<file path="config.mk">
export PLATFORM = asap7
export DESIGN_NAME = hack_instr_fetch
export DESIGN_NICKNAME = d
export VERILOG_FILES = /design/src/rtl/hack_instr_fetch.sv
export SDC_FILE = /design/constraint.sdc
export NUM_CORES = 1
export LEC_CHECK = 0
export ABC_AREA = 1
export BUFFER_PORTS_ARGS = -buffer_cell BUFx4_ASAP7_75t_R
export CORE_MARGIN = 1
export CORE_UTILIZATION = 35
export CORNER = TC
export DETAILED_ROUTE_END_ITERATION = 10
export PLACE_DENSITY_LB_ADDON = 0.05
export SLEW_MARGIN = 20
export SYNTH_ARGS = -nofsm -noshare
export SYNTH_HDL_FRONTEND = slang
export SYNTH_SLANG_ARGS = --single-unit
</file>
<file path="constraint.sdc">
# times in ps, capacitances in fF
create_clock -name clk -period 355 [get_ports clk]
set_clock_uncertainty 20 [all_clocks]
set_input_delay 71 -clock clk [delete_from_list [all_inputs] [get_ports clk]]
set_output_delay 71 -clock clk [all_outputs]
set_load 2 [all_outputs]
</file>
<file path="src/rtl/hack_instr_fetch.sv">
// Hack CPU instruction fetch from SPI flash: READ (0x03) frame, mode 0, one clk per SCK phase.
// Optional single-entry fetch cache is built when INSTR_FETCH_CACHE_EN is defined.
module hack_instr_fetch #(
    parameter int WORD_WIDTH        = 16,
    parameter int ROM_ADDRESS_WIDTH = 15
) (
    input  logic                         clk,
    input  logic                         reset,
    input  logic [ROM_ADDRESS_WIDTH-1:0] pc,
    input  logic                         fetch_req,
    output logic [WORD_WIDTH-1:0]        instruction,
    output logic                         instr_valid,
    output logic                         busy,
    output logic                         rom_cs_n,
    output logic                         rom_sck,
    output logic                         rom_mosi,
    input  logic                         rom_miso
);
    localparam int         FRAME_BITS = 32 + WORD_WIDTH;
    localparam logic [7:0] LAST_HALF  = 8'(2 * FRAME_BITS - 1);
    localparam logic [7:0] DATA_HALF  = 8'd64;
    localparam logic [7:0] READ_CMD   = 8'h03;

    typedef enum logic [1:0] {
        ST_IDLE  = 2'd0,
        ST_SHIFT = 2'd1,
        ST_DONE  = 2'd2
    } state_t;

    state_t                  state_q, state_d;
    logic [7:0]              cnt_q, cnt_d;
    logic [FRAME_BITS-2:0]   frame_q, frame_d;
    logic [WORD_WIDTH-2:0]   data_q, data_d;
    logic [WORD_WIDTH-1:0]   instr_q, instr_d;
    logic                    valid_q, valid_d;
    logic                    busy_q, busy_d;
    logic                    cs_n_q, cs_n_d;
    logic                    sck_q, sck_d;
    logic                    mosi_q, mosi_d;
    logic [23:0]             byte_addr_s;
    logic [FRAME_BITS-1:0]   frame_start_s;

    // Flash addresses bytes; each instruction word spans two of them.
    assign byte_addr_s   = 24'({pc, 1'b0});
    assign frame_start_s = {READ_CMD, byte_addr_s, {WORD_WIDTH{1'b0}}};

`ifdef INSTR_FETCH_CACHE_EN
    logic [ROM_ADDRESS_WIDTH-1:0] tag_q, tag_d;
    logic [WORD_WIDTH-1:0]        cword_q, cword_d;
    logic                         cvalid_q, cvalid_d;
    logic                         hit_s;

    assign hit_s = cvalid_q && (tag_q == pc);
`endif

    // Next-state and next-output logic; all outputs are registered.
    always_comb begin
        state_d = state_q;
        cnt_d   = cnt_q;
        frame_d = frame_q;
        data_d  = data_q;
        instr_d = instr_q;
        valid_d = 1'b0;
        busy_d  = busy_q;
        cs_n_d  = cs_n_q;
        sck_d   = sck_q;
        mosi_d  = mosi_q;
`ifdef INSTR_FETCH_CACHE_EN
        tag_d    = tag_q;
        cword_d  = cword_q;
        cvalid_d = cvalid_q;
`endif
        case (state_q)
            ST_IDLE: begin
                busy_d = 1'b0;
                cs_n_d = 1'b1;
                sck_d  = 1'b0;
                mosi_d = 1'b0;
`ifdef INSTR_FETCH_CACHE_EN
                if (fetch_req && hit_s) begin
                    state_d = ST_DONE;
                    busy_d  = 1'b1;
                    valid_d = 1'b1;
                    instr_d = cword_q;
                end else
`endif
                if (fetch_req) begin
                    state_d = ST_SHIFT;
                    cnt_d   = 8'd0;
                    frame_d = frame_start_s[FRAME_BITS-2:0];
                    mosi_d  = frame_start_s[FRAME_BITS-1];
                    busy_d  = 1'b1;
                    cs_n_d  = 1'b0;
`ifdef INSTR_FETCH_CACHE_EN
                    tag_d    = pc;
                    cvalid_d = 1'b0;
`endif
                end else begin
                    state_d = ST_IDLE;
                end
            end
            ST_SHIFT: begin
                cnt_d = cnt_q + 8'd1;
                // Even half-count: SCK rises. Odd: SCK falls and the next bit is presented.
                if (!cnt_q[0]) begin
                    sck_d = 1'b1;
                end else begin
                    sck_d   = 1'b0;
                    mosi_d  = frame_q[FRAME_BITS-2];
                    frame_d = {frame_q[FRAME_BITS-3:0], 1'b0};
                    if (cnt_q >= DATA_HALF) begin
                        data_d = {data_q[WORD_WIDTH-3:0], rom_miso};
                    end else begin
                        data_d = data_q;
                    end
                    if (cnt_q == LAST_HALF) begin
                        state_d = ST_DONE;
                        cs_n_d  = 1'b1;
                        mosi_d  = 1'b0;
                        valid_d = 1'b1;
                        instr_d = {data_q, rom_miso};
`ifdef INSTR_FETCH_CACHE_EN
                        cword_d  = {data_q, rom_miso};
                        cvalid_d = 1'b1;
`endif
                    end else begin
                        state_d = ST_SHIFT;
                    end
                end
            end
            ST_DONE: begin
                state_d = ST_IDLE;
                busy_d  = 1'b0;
                cs_n_d  = 1'b1;
                sck_d   = 1'b0;
                mosi_d  = 1'b0;
            end
            default: begin
                state_d = ST_IDLE;
                busy_d  = 1'b0;
                cs_n_d  = 1'b1;
                sck_d   = 1'b0;
                mosi_d  = 1'b0;
            end
        endcase
    end

    // Fetch state and output registers.
    always_ff @(posedge clk or negedge reset) begin
        if (!reset) begin
            state_q <= ST_IDLE;
            cnt_q   <= 8'd0;
            frame_q <= {(FRAME_BITS-1){1'b0}};
            data_q  <= {(WORD_WIDTH-1){1'b0}};
            instr_q <= {WORD_WIDTH{1'b0}};
            valid_q <= 1'b0;
            busy_q  <= 1'b0;
            cs_n_q  <= 1'b1;
            sck_q   <= 1'b0;
            mosi_q  <= 1'b0;
        end else begin
            state_q <= state_d;
            cnt_q   <= cnt_d;
            frame_q <= frame_d;
            data_q  <= data_d;
            instr_q <= instr_d;
            valid_q <= valid_d;
            busy_q  <= busy_d;
            cs_n_q  <= cs_n_d;
            sck_q   <= sck_d;
            mosi_q  <= mosi_d;
        end
    end

`ifdef INSTR_FETCH_CACHE_EN
    // Single-entry cache registers; the tag is claimed at frame start, validated at completion.
    always_ff @(posedge clk or negedge reset) begin
        if (!reset) begin
            tag_q    <= {ROM_ADDRESS_WIDTH{1'b0}};
            cword_q  <= {WORD_WIDTH{1'b0}};
            cvalid_q <= 1'b0;
        end else begin
            tag_q    <= tag_d;
            cword_q  <= cword_d;
            cvalid_q <= cvalid_d;
        end
    end
`endif

    assign instruction = instr_q;
    assign instr_valid = valid_q;
    assign busy        = busy_q;
    assign rom_cs_n    = cs_n_q;
    assign rom_sck     = sck_q;
    assign rom_mosi    = mosi_q;

endmodule

</file>
Word-level counts from Yosys, hierarchy flattened
Index checks and enable logic that the tools add are counted.

Word-level logic and storage cells: 47. Memories kept: 0. Latch bits: 0. Output and inout port bits: 21. Bits in registers: 93. Bits in read-only memories: 0. Memory bits (writable): 0.

Magnitude comparators: 1. Reduce and logical (&&, ||, !) cells: 7. Add/sub/neg operators: 1. Div/mod/pow operators: 0. Muxes and demuxes: 23. Shift-type cells: 0. $mul: 0. Eq/ne operators: 5. Bitwise gates (word level): 0.

Operators by type and width (count): $mux W47 (2); $pmux W47 S2 (1); $pmux W8 S2 (1); $mux W1 (13); $reduce_and A3 Y1 (3); $add A8 B1 Y8 const B (1); $eq A8 B7 Y1 const B (1); $ge A8 B7 Y1 const B (1); $mux W8 (1); $ne A2 B2 Y1 const B (3); $mux W2 (2); $pmux W1 S2 (2); $pmux W2 S2 (1); $reduce_and A2 Y1 (2); $eq A2 B1 Y1 const B (1); $logic_not A2 Y1 (1); $reduce_bool A2 Y1 (1).

Longest topological paths before layout
Gate-level depths: netlist of the first run.

Word-level depth: 4. Mapped depth: 8. Mapped depth without buffers: 6.

Worst setup path after synthesis of the first run
No wires, ideal clock.

Kind: reg2reg. Start point: reg cnt_q[3]. End point: reg instr_q[10] (netlist: instruction[10]). Path buffers: 1. Slack: 69.9 ps. Setup time: 26.9 ps. Arrival: 238.2 ps. Period minus slack after synthesis: 285.1 ps. Stages on the path, launching flop included: 8. Cell sequence: DFFASRHQNx1 > NOR2x1 > NAND3x2 > NOR2x2 > NAND2x2 > INVx3 > BUFx12f > OAI21x1.

Longest elaborated chain between the ends: 2.

Ends and longest elaborated chain: start, declared (line 31) `logic [7:0] cnt_q, cnt_d;`; start signal, assigned (line 163) `cnt_q <= cnt_d;`; $eq A8 B7 Y1 (line 116) `if (cnt_q == LAST_HALF) begin`; $reduce_and A3 Y1 (no source line); end signal, assigned (line 155) `instr_q <= {WORD_WIDTH{1'b0}};`; end signal, assigned (line 166) `instr_q <= instr_d;`; end, declared (line 34) `logic [WORD_WIDTH-1:0] instr_q, instr_d;`.

Every way passes these cells. A chain may end at the register's enable or synchronous reset.

Worst setup path in the final report of the first run
Start point: reg state_q[1]. End point: reg frame_q[37].

Longest elaborated chain between the ends: 3.

Ends and longest elaborated chain: start, declared (line 30) `state_t state_q, state_d;`; start signal, assigned (line 162) `state_q <= state_d;`; $eq A2 B1 Y1 / $logic_not A2 Y1 (equally long branches) (line 73) `case (state_q)`; $ne A2 B2 Y1 (no source line) / $reduce_bool A2 Y1 (equally long branches); $reduce_and A3 Y1 (no source line); end signal, assigned (line 153) `frame_q <= {(FRAME_BITS-1){1'b0}};`; end signal, assigned (line 164) `frame_q <= frame_d;`; end, declared (line 32) `logic [FRAME_BITS-2:0] frame_q, frame_d;`.

Parallel ways exist; a longest one is shown, timed or not.

==> results of run 1 <==
## cell families (layout without fill, tap and decap cells)
kind of cell           count (synthesis)  count (layout)
XOR/XNOR                               2               2
flip-flops                            76              76
AND/OR/NAND/NOR                      100             100
AO/OA/AOI/OAI                         91              91
other                                  1              76
buffers and inverters                 72             117
## critical path, cell delays in order (launching register included)
cell and delay [ps]:
DFFASRHQNx1 74, NAND2x2 48, NOR2x1 43, NOR2x2 51, INVx2 52, OAI21x1 21
## cell usage after synthesis
cell type	count	share of area (%)
OA21x2	1	0.19
OR3x1	29	4.7
AOI21x1	4	0.87
INVx1	51	4.1
AO32x1	1	0.22
NAND2x2	2	0.54
NOR2x2	3	0.81
OAI22x1	2	0.54
XOR2x2	2	0.60
BUFx2	12	1.6
NAND2x1	21	3.4
NOR2x1	22	3.6
AND3x1	3	0.49
DFFASRHQNx1	76	53
AO21x1	19	3.1
BUFx3	5	0.81
INVx3	1	0.14
INVx2	1	0.11
BUFx6f	1	0.27
BUFx12f	1	0.49
OAI21x1	62	13
TIEHIx1	1	0.081
NAND3x2	1	0.54
AO22x1	2	0.49
AND2x2	2	0.32
NAND3x1	17	5.1
## through the flow
| stage | cell area, um2 | setup slack, ps | utilization [%] |
|---|---|---|---|
| 6_report | 64.94 | 23.74 | 43.22 |
| 5_1_grt | 64.94 | 4.969 | 43.22 |
| 4_1_cts | 64.94 | 20.78 | 43.22 |
| 3_5_place_dp | 63.07 | 20.56 | 41.98 |
| 3_3_place_gp | 63.07 | 25.33 | 41.98 |
| 2_1_floorplan | 57.15 | 69.90 | - |
## layout make-up
cell class	instances	share of cell area [%]
flip-flops and latches	76	44.36
well taps	90	4.041
repair buffers	48	7.701
inverters	53	3.660
multi-input cells	193	32.24
tie cells	76	5.119
clock buffers	16	2.874
## power breakdown
group	switching [mW]	internal [mW]	total, mW	leakage (nW)
registers	0.00159	0.162	0.164	12.1
logic	0.0147	0.00637	0.0211	37.0
clock network	0.0834	0.0935	0.177	2.30
total	0.0997	0.262	0.362	51.4
## state kept, by name, indices dropped and copies added, names as in the netlist, 2 cells and up
signal	count
state_q	2
frame_q	30
data_q	15
cnt_q	8
instruction	16
## worst min path at each step
stage / start / end / slack (ps)
3_5_place_dp: frame_q[33] / frame_q[33] / 37
2_1_floorplan: reset / rom_cs_n / 24
3_3_place_gp: data_q[2] / data_q[2] / 36
6_report: reset / instr_valid / 12
4_1_cts: rom_miso / data_q[0] / 12
5_1_grt: reset / instr_valid / 9
## layer usage
| metal | vias up | share of wire (%) | routed length, um |
|---|---|---|---|
| M7 | - | 0 | 0 |
| M6 | 0 | 0 | 0 |
| M5 | 0 | 4.3 | 38 |
| M4 | 31 | 5.5 | 49 |
| M3 | 116 | 45 | 393 |
| M2 | 1872 | 45 | 400 |
| M1 | 1256 | - | - |
==> flow_summary.json, run 1 <==
{
  "postCtsSetupRepairBufs": 0,
  "cap_violations": 0,
  "cts_made_buffers": 9,
  "r2r_cells": 5,
  "finalSetupTns_ps": 0,
  "synthDistinctLibCells": 26,
  "syn-cell-area_um2": 53.87,
  "crit_type": "reg -> reg",
  "crit_arrival_ps": 356,
  "hold_viol_final": 0,
  "cts.sinks": 76,
  "hpwl_um": 588.8,
  "yosys_register_bits": 76,
  "initial_core_util_pct": 35.86,
  "crit_path_max_fanout": 17,
  "crit_end": "frame_q[37]",
  "grt_util_m4_pct": 1.933,
  "dp.cells": 536,
  "r2r-start": "state_q[1]",
  "timing.rr.end": "frame_q[37]",
  "ir_drop_uv": 1792,
  "die_w_um": 14.41,
  "fmax_mhz": 3019,
  "drtAntennaViolNets": 0,
  "hold_ws_ps": 11.54,
  "clk_latency_ps": 63,
  "routed_wl_um": 883,
  "grt-busiest-layer": "M2",
  "slew_headroom_pct": 51.66,
  "tritoncts": "built",
  "antenna_cells": 0,
  "cp-start-kind": "flop",
  "nets": 476,
  "synth_compound_area_share_pct": 18.81,
  "chipHeight_um": 14.41,
  "final_layout_size_suffix_gt1_share_pct": 16.88,
  "grtUsagem2_pct": 13.59,
  "worst_slew_pin_slew_ps": 154.7,
  "cts_htree_levels": 3,
  "grt_remaining_overflow": 0,
  "ys.warnings.count": 1,
  "crit_required_ps": 380,
  "min_path_type": "in -> async",
  "drc": 0,
  "r2r_slack_ps": 24,
  "rsz0062_at_grt": "no",
  "clockBufferDepth": 2,
  "synth-xor-area-share_pct": 0.5954,
  "mostFrequentLayoutCells": "DFFASRHQNx1 (76), TIEHIx1 (76), OAI21x1 (62), INVx1 (50), BUFx4 (48)",
  "syn_inst": 342,
  "n_fill_cell": 784,
  "first_pass_iters": 3,
  "std_cell_rows": 45,
  "grt_use_m3_pct": 9.892,
  "portBuffers": 39,
  "fin_crit_ps": 331.3,
  "ys_seq_area_share_pct": 53.48,
  "routedWlPerCell_um": 1.600,
  "p_total_mw": 0.3620,
  "multi_input_area_um2": 20.94,
  "synth-simple-area-share_pct": 19.46,
  "vias_per_cell": 5.933,
  "setup_viol": 0,
  "p_leak_nw": 51.45,
  "powerDensity_nw_per_um2": 5574,
  "synth_comb_area_leader": "simple AND/OR/NAND/NOR gates",
  "vias": 3275,
  "first_iter_violations": 107,
  "grt_max_degree": 62,
  "slew_viol_final": 0,
  "gp_congestion": 0.5251,
  "cts_resized": 0,
  "avgSynthCellArea_um2": 0.1575,
  "grt_pass1_vias": 3142,
  "critPathLaunch": "state_q[1]",
  "area_delta_synth_final_pct": 20.54,
  "cp-end-kind": "flop",
  "hold_buffers": 0,
  "seq_area_um2": 28.81,
  "ios": 40,
  "final_cells": 552,
  "core-area_um2": 150.2,
  "clkTransAtPathRegs_ps": 22,
  "grt_pass1_wl_um": 1506,
  "synth_fa_ha_area_share_pct": 0,
  "die-area_um2": 207.5,
  "status": "completed",
  "cts-root-buf": "BUFx4",
  "track_usage_pct": 5.693,
  "period_share_pct": 93.31
}
Note: power is estimated with default switching activity, not from simulation.
==> run 2: changes to the inputs <==
CELL_PAD_IN_SITES_DETAIL_PLACEMENT = 1   (was unset)
CELL_PAD_IN_SITES_GLOBAL_PLACEMENT = 2   (was unset)
GPL_TIMING_DRIVEN = 0   (was unset)
==> run 2 against run 1 <==
  * Fmax is 3.9% higher
  * Count of clock-buffer cells in the layout down 2
  * Sequential power hardly changed
  * Wire length up 6.3%
  * Combinational power decreased by 2%
  * Critical path type unchanged
  * Utilization grew 0.40 points
  * First-iteration DRC count down 33%
  * Worst hold slack better by 3.9 ps
  * Power decreased by 0.65%
  * Sequential share of layout area decreased by 0.40 points
==> flow_summary.json, run 2 (synthesis results as in run 1) <==
{
  "status": "completed",
  "crit_type": "reg -> reg",
  "cts-root-buf": "BUFx4",
  "nets": 486,
  "grt_pass1_wl_um": 1593,
  "first_pass_iters": 4,
  "grt_remaining_overflow": 0,
  "wl_m3_um": 424,
  "p_total_mw": 0.3596,
  "slew_viol_final": 0,
  "ios": 40,
  "grt_pass1_vias": 3274,
  "drtAntennaViolNets": 0,
  "powerDensity_nw_per_um2": 5487,
  "vias": 3300,
  "initial_core_util_pct": 35.86,
  "crit_arrival_ps": 343,
  "combPwrFrac_pct": 5.7,
  "fin_crit_ps": 318.9,
  "hold_ws_ps": 15.45,
  "largest_reg_flops": 30,
  "hold_viol_final": 0,
  "crit_path_max_fanout": 10,
  "setup_viol": 0,
  "tritoncts": "built",
  "design_area_um2": 65.54,
  "p_leak_nw": 52.80,
  "cap_violations": 0,
  "std_cell_rows": 45,
  "swShare_pct": 27.32,
  "routedWlPerCell_um": 1.677,
  "top_register": "frame_q",
  "cts.sinks": 76,
  "setup_slack_ps": 36.08,
  "ir_drop_uv": 1702,
  "final_util_pct": 43.62,
  "wl_m4_um": 50,
  "cts_resized": 0,
  "postCtsSetupRepairBufs": 0,
  "clockBufferDepth": 2,
  "fmax_mhz": 3136,
  "rsz0062_at_grt": "no",
  "dp.cells": 546,
  "finalSetupTns_ps": 0,
  "slew_headroom_pct": 38.12,
  "track_usage_pct": 5.989,
  "gp_congestion": 0.4996,
  "antenna_cells": 0,
  "period_share_pct": 89.84,
  "first_iter_violations": 72,
  "p_clk_share_pct": 48.6,
  "pwr-share-seq_pct": 45.6,
  "post_dp_cell_area_um2": 63.76,
  "area_delta_synth_final_pct": 21.65,
  "portBuffers": 39,
  "worst_slew_pin_slew_ps": 198.0,
  "crit_required_ps": 379,
  "mostFrequentLayoutCells": "DFFASRHQNx1 (76), TIEHIx1 (76), OAI21x1 (62), INVx1 (51), BUFx4 (48)",
  "clkTransAtPathRegs_ps": 23,
  "internal-power_mw": 0.2613,
  "dp_slack_ps": 32.53,
  "final_cells": 560,
  "hpwl_um": 654.6,
  "grt_max_degree": 77,
  "n_fill_cell": 921,
  "switchingPower_mw": 0.09826,
  "routed_wl_um": 939,
  "chipHeight_um": 14.41,
  "hold_buffers": 0,
  "cp-end-kind": "flop",
  "min_path_type": "in -> reg",
  "cts_made_buffers": 9,
  "cp-start-kind": "flop",
  "cts_htree_levels": 3,
  "die_w_um": 14.41,
  "core-area_um2": 150.2,
  "clk_latency_ps": 63,
  "drt-m2-wl_um": 426,
  "final_layout_size_suffix_gt1_share_pct": 18.09,
  "vias_per_cell": 5.893,
  "drc": 0,
  "die-area_um2": 207.5
}
run 2: layout make-up:
class | instances | area [um2] | share of cell area [%]
tap | 90 | 2.624 | 4.004
sequential | 76 | 28.81 | 43.96
timing repair buffer | 39 | 3.980 | 6.073
clock buffer | 14 | 1.779 | 2.714
multi-input combinational | 193 | 20.94 | 31.95
tie | 76 | 3.324 | 5.072
buffer | 19 | 1.720 | 2.625
inverter | 53 | 2.362 | 3.604
run 2: per-layer routing:
layer / vias to the layer above / part of all wire (%) / global-route usage (%)
M1: 1274 / - / -
M2: 1896 / 45 / 14.34
M3: 97 / 45 / 10.62
M4: 33 / 5.3 / 1.989
M5: 0 / 3.9 / 2.704
M6: 0 / 0 / 0
M7: - / 0 / 0
run 2: final timing paths:
path,cells past startpoint,slack (ps),startpoint,endpoint
setup reg to reg,6,36,state_q[1],frame_q[38]
hold / removal,2,15,pc[0],frame_q[17]
min in group asynchronous,1,18,reset,instruction[3]
setup / recovery,6,36,state_q[1],frame_q[38]
hold reg to reg,1,35,frame_q[33],frame_q[33]
max in group asynchronous,1,218,reset,rom_cs_n
run 2: worst max-delay path, cell delays in order, from the launching register on:
cell and delay (ps):
DFFASRHQNx1 74, NAND2x2 34, NOR2x1 44, NOR2x2 46
INVx2 24, BUFx3 36, OAI21x1 17
run 2: power by group through the flow:
stage	clock [mW]	combinational [mW]	sequential, mW
after detailed placement	0	0.0207	0.169
after floorplan	0	0.00945	0.169
after CTS	0.181	0.0208	0.164
final	0.175	0.0207	0.164
after global routing	0.187	0.0225	0.164
after global placement	0	0.0207	0.169
==> run 3: changes to the inputs <==
CORE_ASPECT_RATIO = 0.75   (was unset)
==> run 3 against run 2 <==
  * Final area is 0.33% lower
  * Largest cell class unchanged
  * Fmax fell by 0.53%
  * Critical path depth did not move
  * The flow now finishes with violations (hold timing)
  * Combinational power hardly changed
  * Worst hold slack got worse by 17 ps
  * Die area increased by 0.25%
==> flow_summary.json, run 3 (synthesis results as in run 1) <==
{
  "mostFrequentLayoutCells": "DFFASRHQNx1 (76), TIEHIx1 (76), OAI21x1 (62), INVx1 (51), BUFx4 (48)",
  "antenna_cells": 0,
  "min_path_type": "in -> async",
  "setup_viol": 0,
  "grt_max_degree": 77,
  "r2r-start": "state_q[1]",
  "track_usage_pct": 6.077,
  "p_total_mw": 0.3665,
  "chipHeight_um": 12.74,
  "vias": 3342,
  "die_w_um": 16.33,
  "worst_slew_pin_slew_ps": 250.6,
  "drtAntennaViolNets": 0,
  "largest_reg_flops": 30,
  "r2r_slack_ps": 34,
  "cp-end-kind": "flop",
  "cts_htree_levels": 3,
  "rsz0062_at_grt": "no",
  "drt-m2-wl_um": 447,
  "gp_congestion": 0.5186,
  "crit_required_ps": 382,
  "grt_pass1_vias": 3237,
  "powerDensity_nw_per_um2": 5612,
  "routed_wl_um": 965,
  "wl_m3_um": 426,
  "critPathLaunch": "state_q[1]",
  "cts.sinks": 76,
  "vias_per_cell": 6.076,
  "finalSetupTns_ps": 0,
  "drc": 0,
  "crit_arrival_ps": 348,
  "hpwl_um": 663.6,
  "clkTransAtPathRegs_ps": 24,
  "clockBufferDepth": 2,
  "p_leak_nw": 52.91,
  "status": "finished with violations",
  "area_delta_synth_final_pct": 21.25,
  "first_pass_iters": 4,
  "std_cell_rows": 39,
  "violations": "hold timing",
  "core-area_um2": 150.1,
  "multi_input_area_um2": 20.94,
  "ir_drop_uv": 2040,
  "hold_ws_ps": -1.514,
  "hold_buffers": 0,
  "dp_slack_ps": 33.19,
  "hold_viol_final": 1,
  "slew_headroom_pct": 21.70,
  "cts_resized": 0,
  "crit_type": "reg -> reg",
  "post_dp_cell_area_um2": 63.41,
  "initial_core_util_pct": 35.89,
  "final_layout_size_suffix_gt1_share_pct": 18.43,
  "ios": 40,
  "clk_latency_ps": 65,
  "cts_made_buffers": 9,
  "cts-root-buf": "BUFx4",
  "nets": 486,
  "fin_crit_ps": 320.6,
  "portBuffers": 39,
  "top_register": "frame_q",
  "grt_remaining_overflow": 0,
  "final_cells": 550,
  "cap_violations": 0,
  "cp-start-kind": "flop",
  "grt_pass1_wl_um": 1605,
  "wl_m4_um": 70,
  "tritoncts": "built",
  "postCtsSetupRepairBufs": 0,
  "design_area_um2": 65.32,
  "n_fill_cell": 933,
  "period_share_pct": 90.31,
  "fmax_mhz": 3119,
  "slew_viol_final": 0,
  "routedWlPerCell_um": 1.755,
  "die-area_um2": 208.0,
  "crit_path_max_fanout": 10,
  "seq_area_um2": 28.81,
  "dp.cells": 534,
  "first_iter_violations": 86,
  "setup_slack_ps": 34.40
}
[run 3: cell count changes in the layout (fill, tap and decap cells not counted)]
cell / change
INVx3: +1
BUFx8: +1
INVx4: +1
BUFx10: -1
[run 3: layer usage]
metal / global-route usage (%) / vias to the layer above / part of all wire [%]
M7: 0 / - / 0
M6: 0 / 0 / 0
M5: 1.500 / 0 / 2.2
M4: 3.007 / 27 / 7.3
M3: 10.56 / 122 / 44
M2: 15.13 / 1917 / 46
M1: - / 1276 / -
[run 3: report_power, final]
group	internal, mW	leakage [nW]	switching, mW
clock	0.0929	2.41	0.0889
sequential	0.162	12.1	0.00161
combinational	0.00597	38.4	0.0147
[run 3: final timing paths]
kind,to,cells after the start
max,frame_q[44],6
min,data_q[3],1
max reg2reg,frame_q[44],6
min reg2reg,frame_q[38],1
max in group asynchronous,rom_cs_n,1
min in group clk,frame_q[17],2
[run 3: through the flow]
stage                     utilization [%]  hold slack, ps
after floorplan                         -           24.33
after global placement              42.24           36.21
after detailed placement            42.24           36.61
after CTS                           43.51           10.29
after global routing                43.51           8.031
final                               43.51          -1.514
[run 3: layout make-up]
class | count | area share (%)
inverters | 53 | 3.616
plain buffers | 19 | 2.634
clock inverters | 2 | 0.2455
tie cells | 76 | 5.089
well taps | 78 | 3.482
multi-input cells | 193 | 32.05
flip-flops and latches | 76 | 44.11
clock buffers | 14 | 2.679
repair buffers | 39 | 6.094
[run 3: critical path: stages, from the launching register on]
cell         delay (ps)
DFFASRHQNx1          74
NAND2x2              34
NOR2x1               43
NOR2x2               47
INVx2                25
BUFx3                38
OAI21x1              17
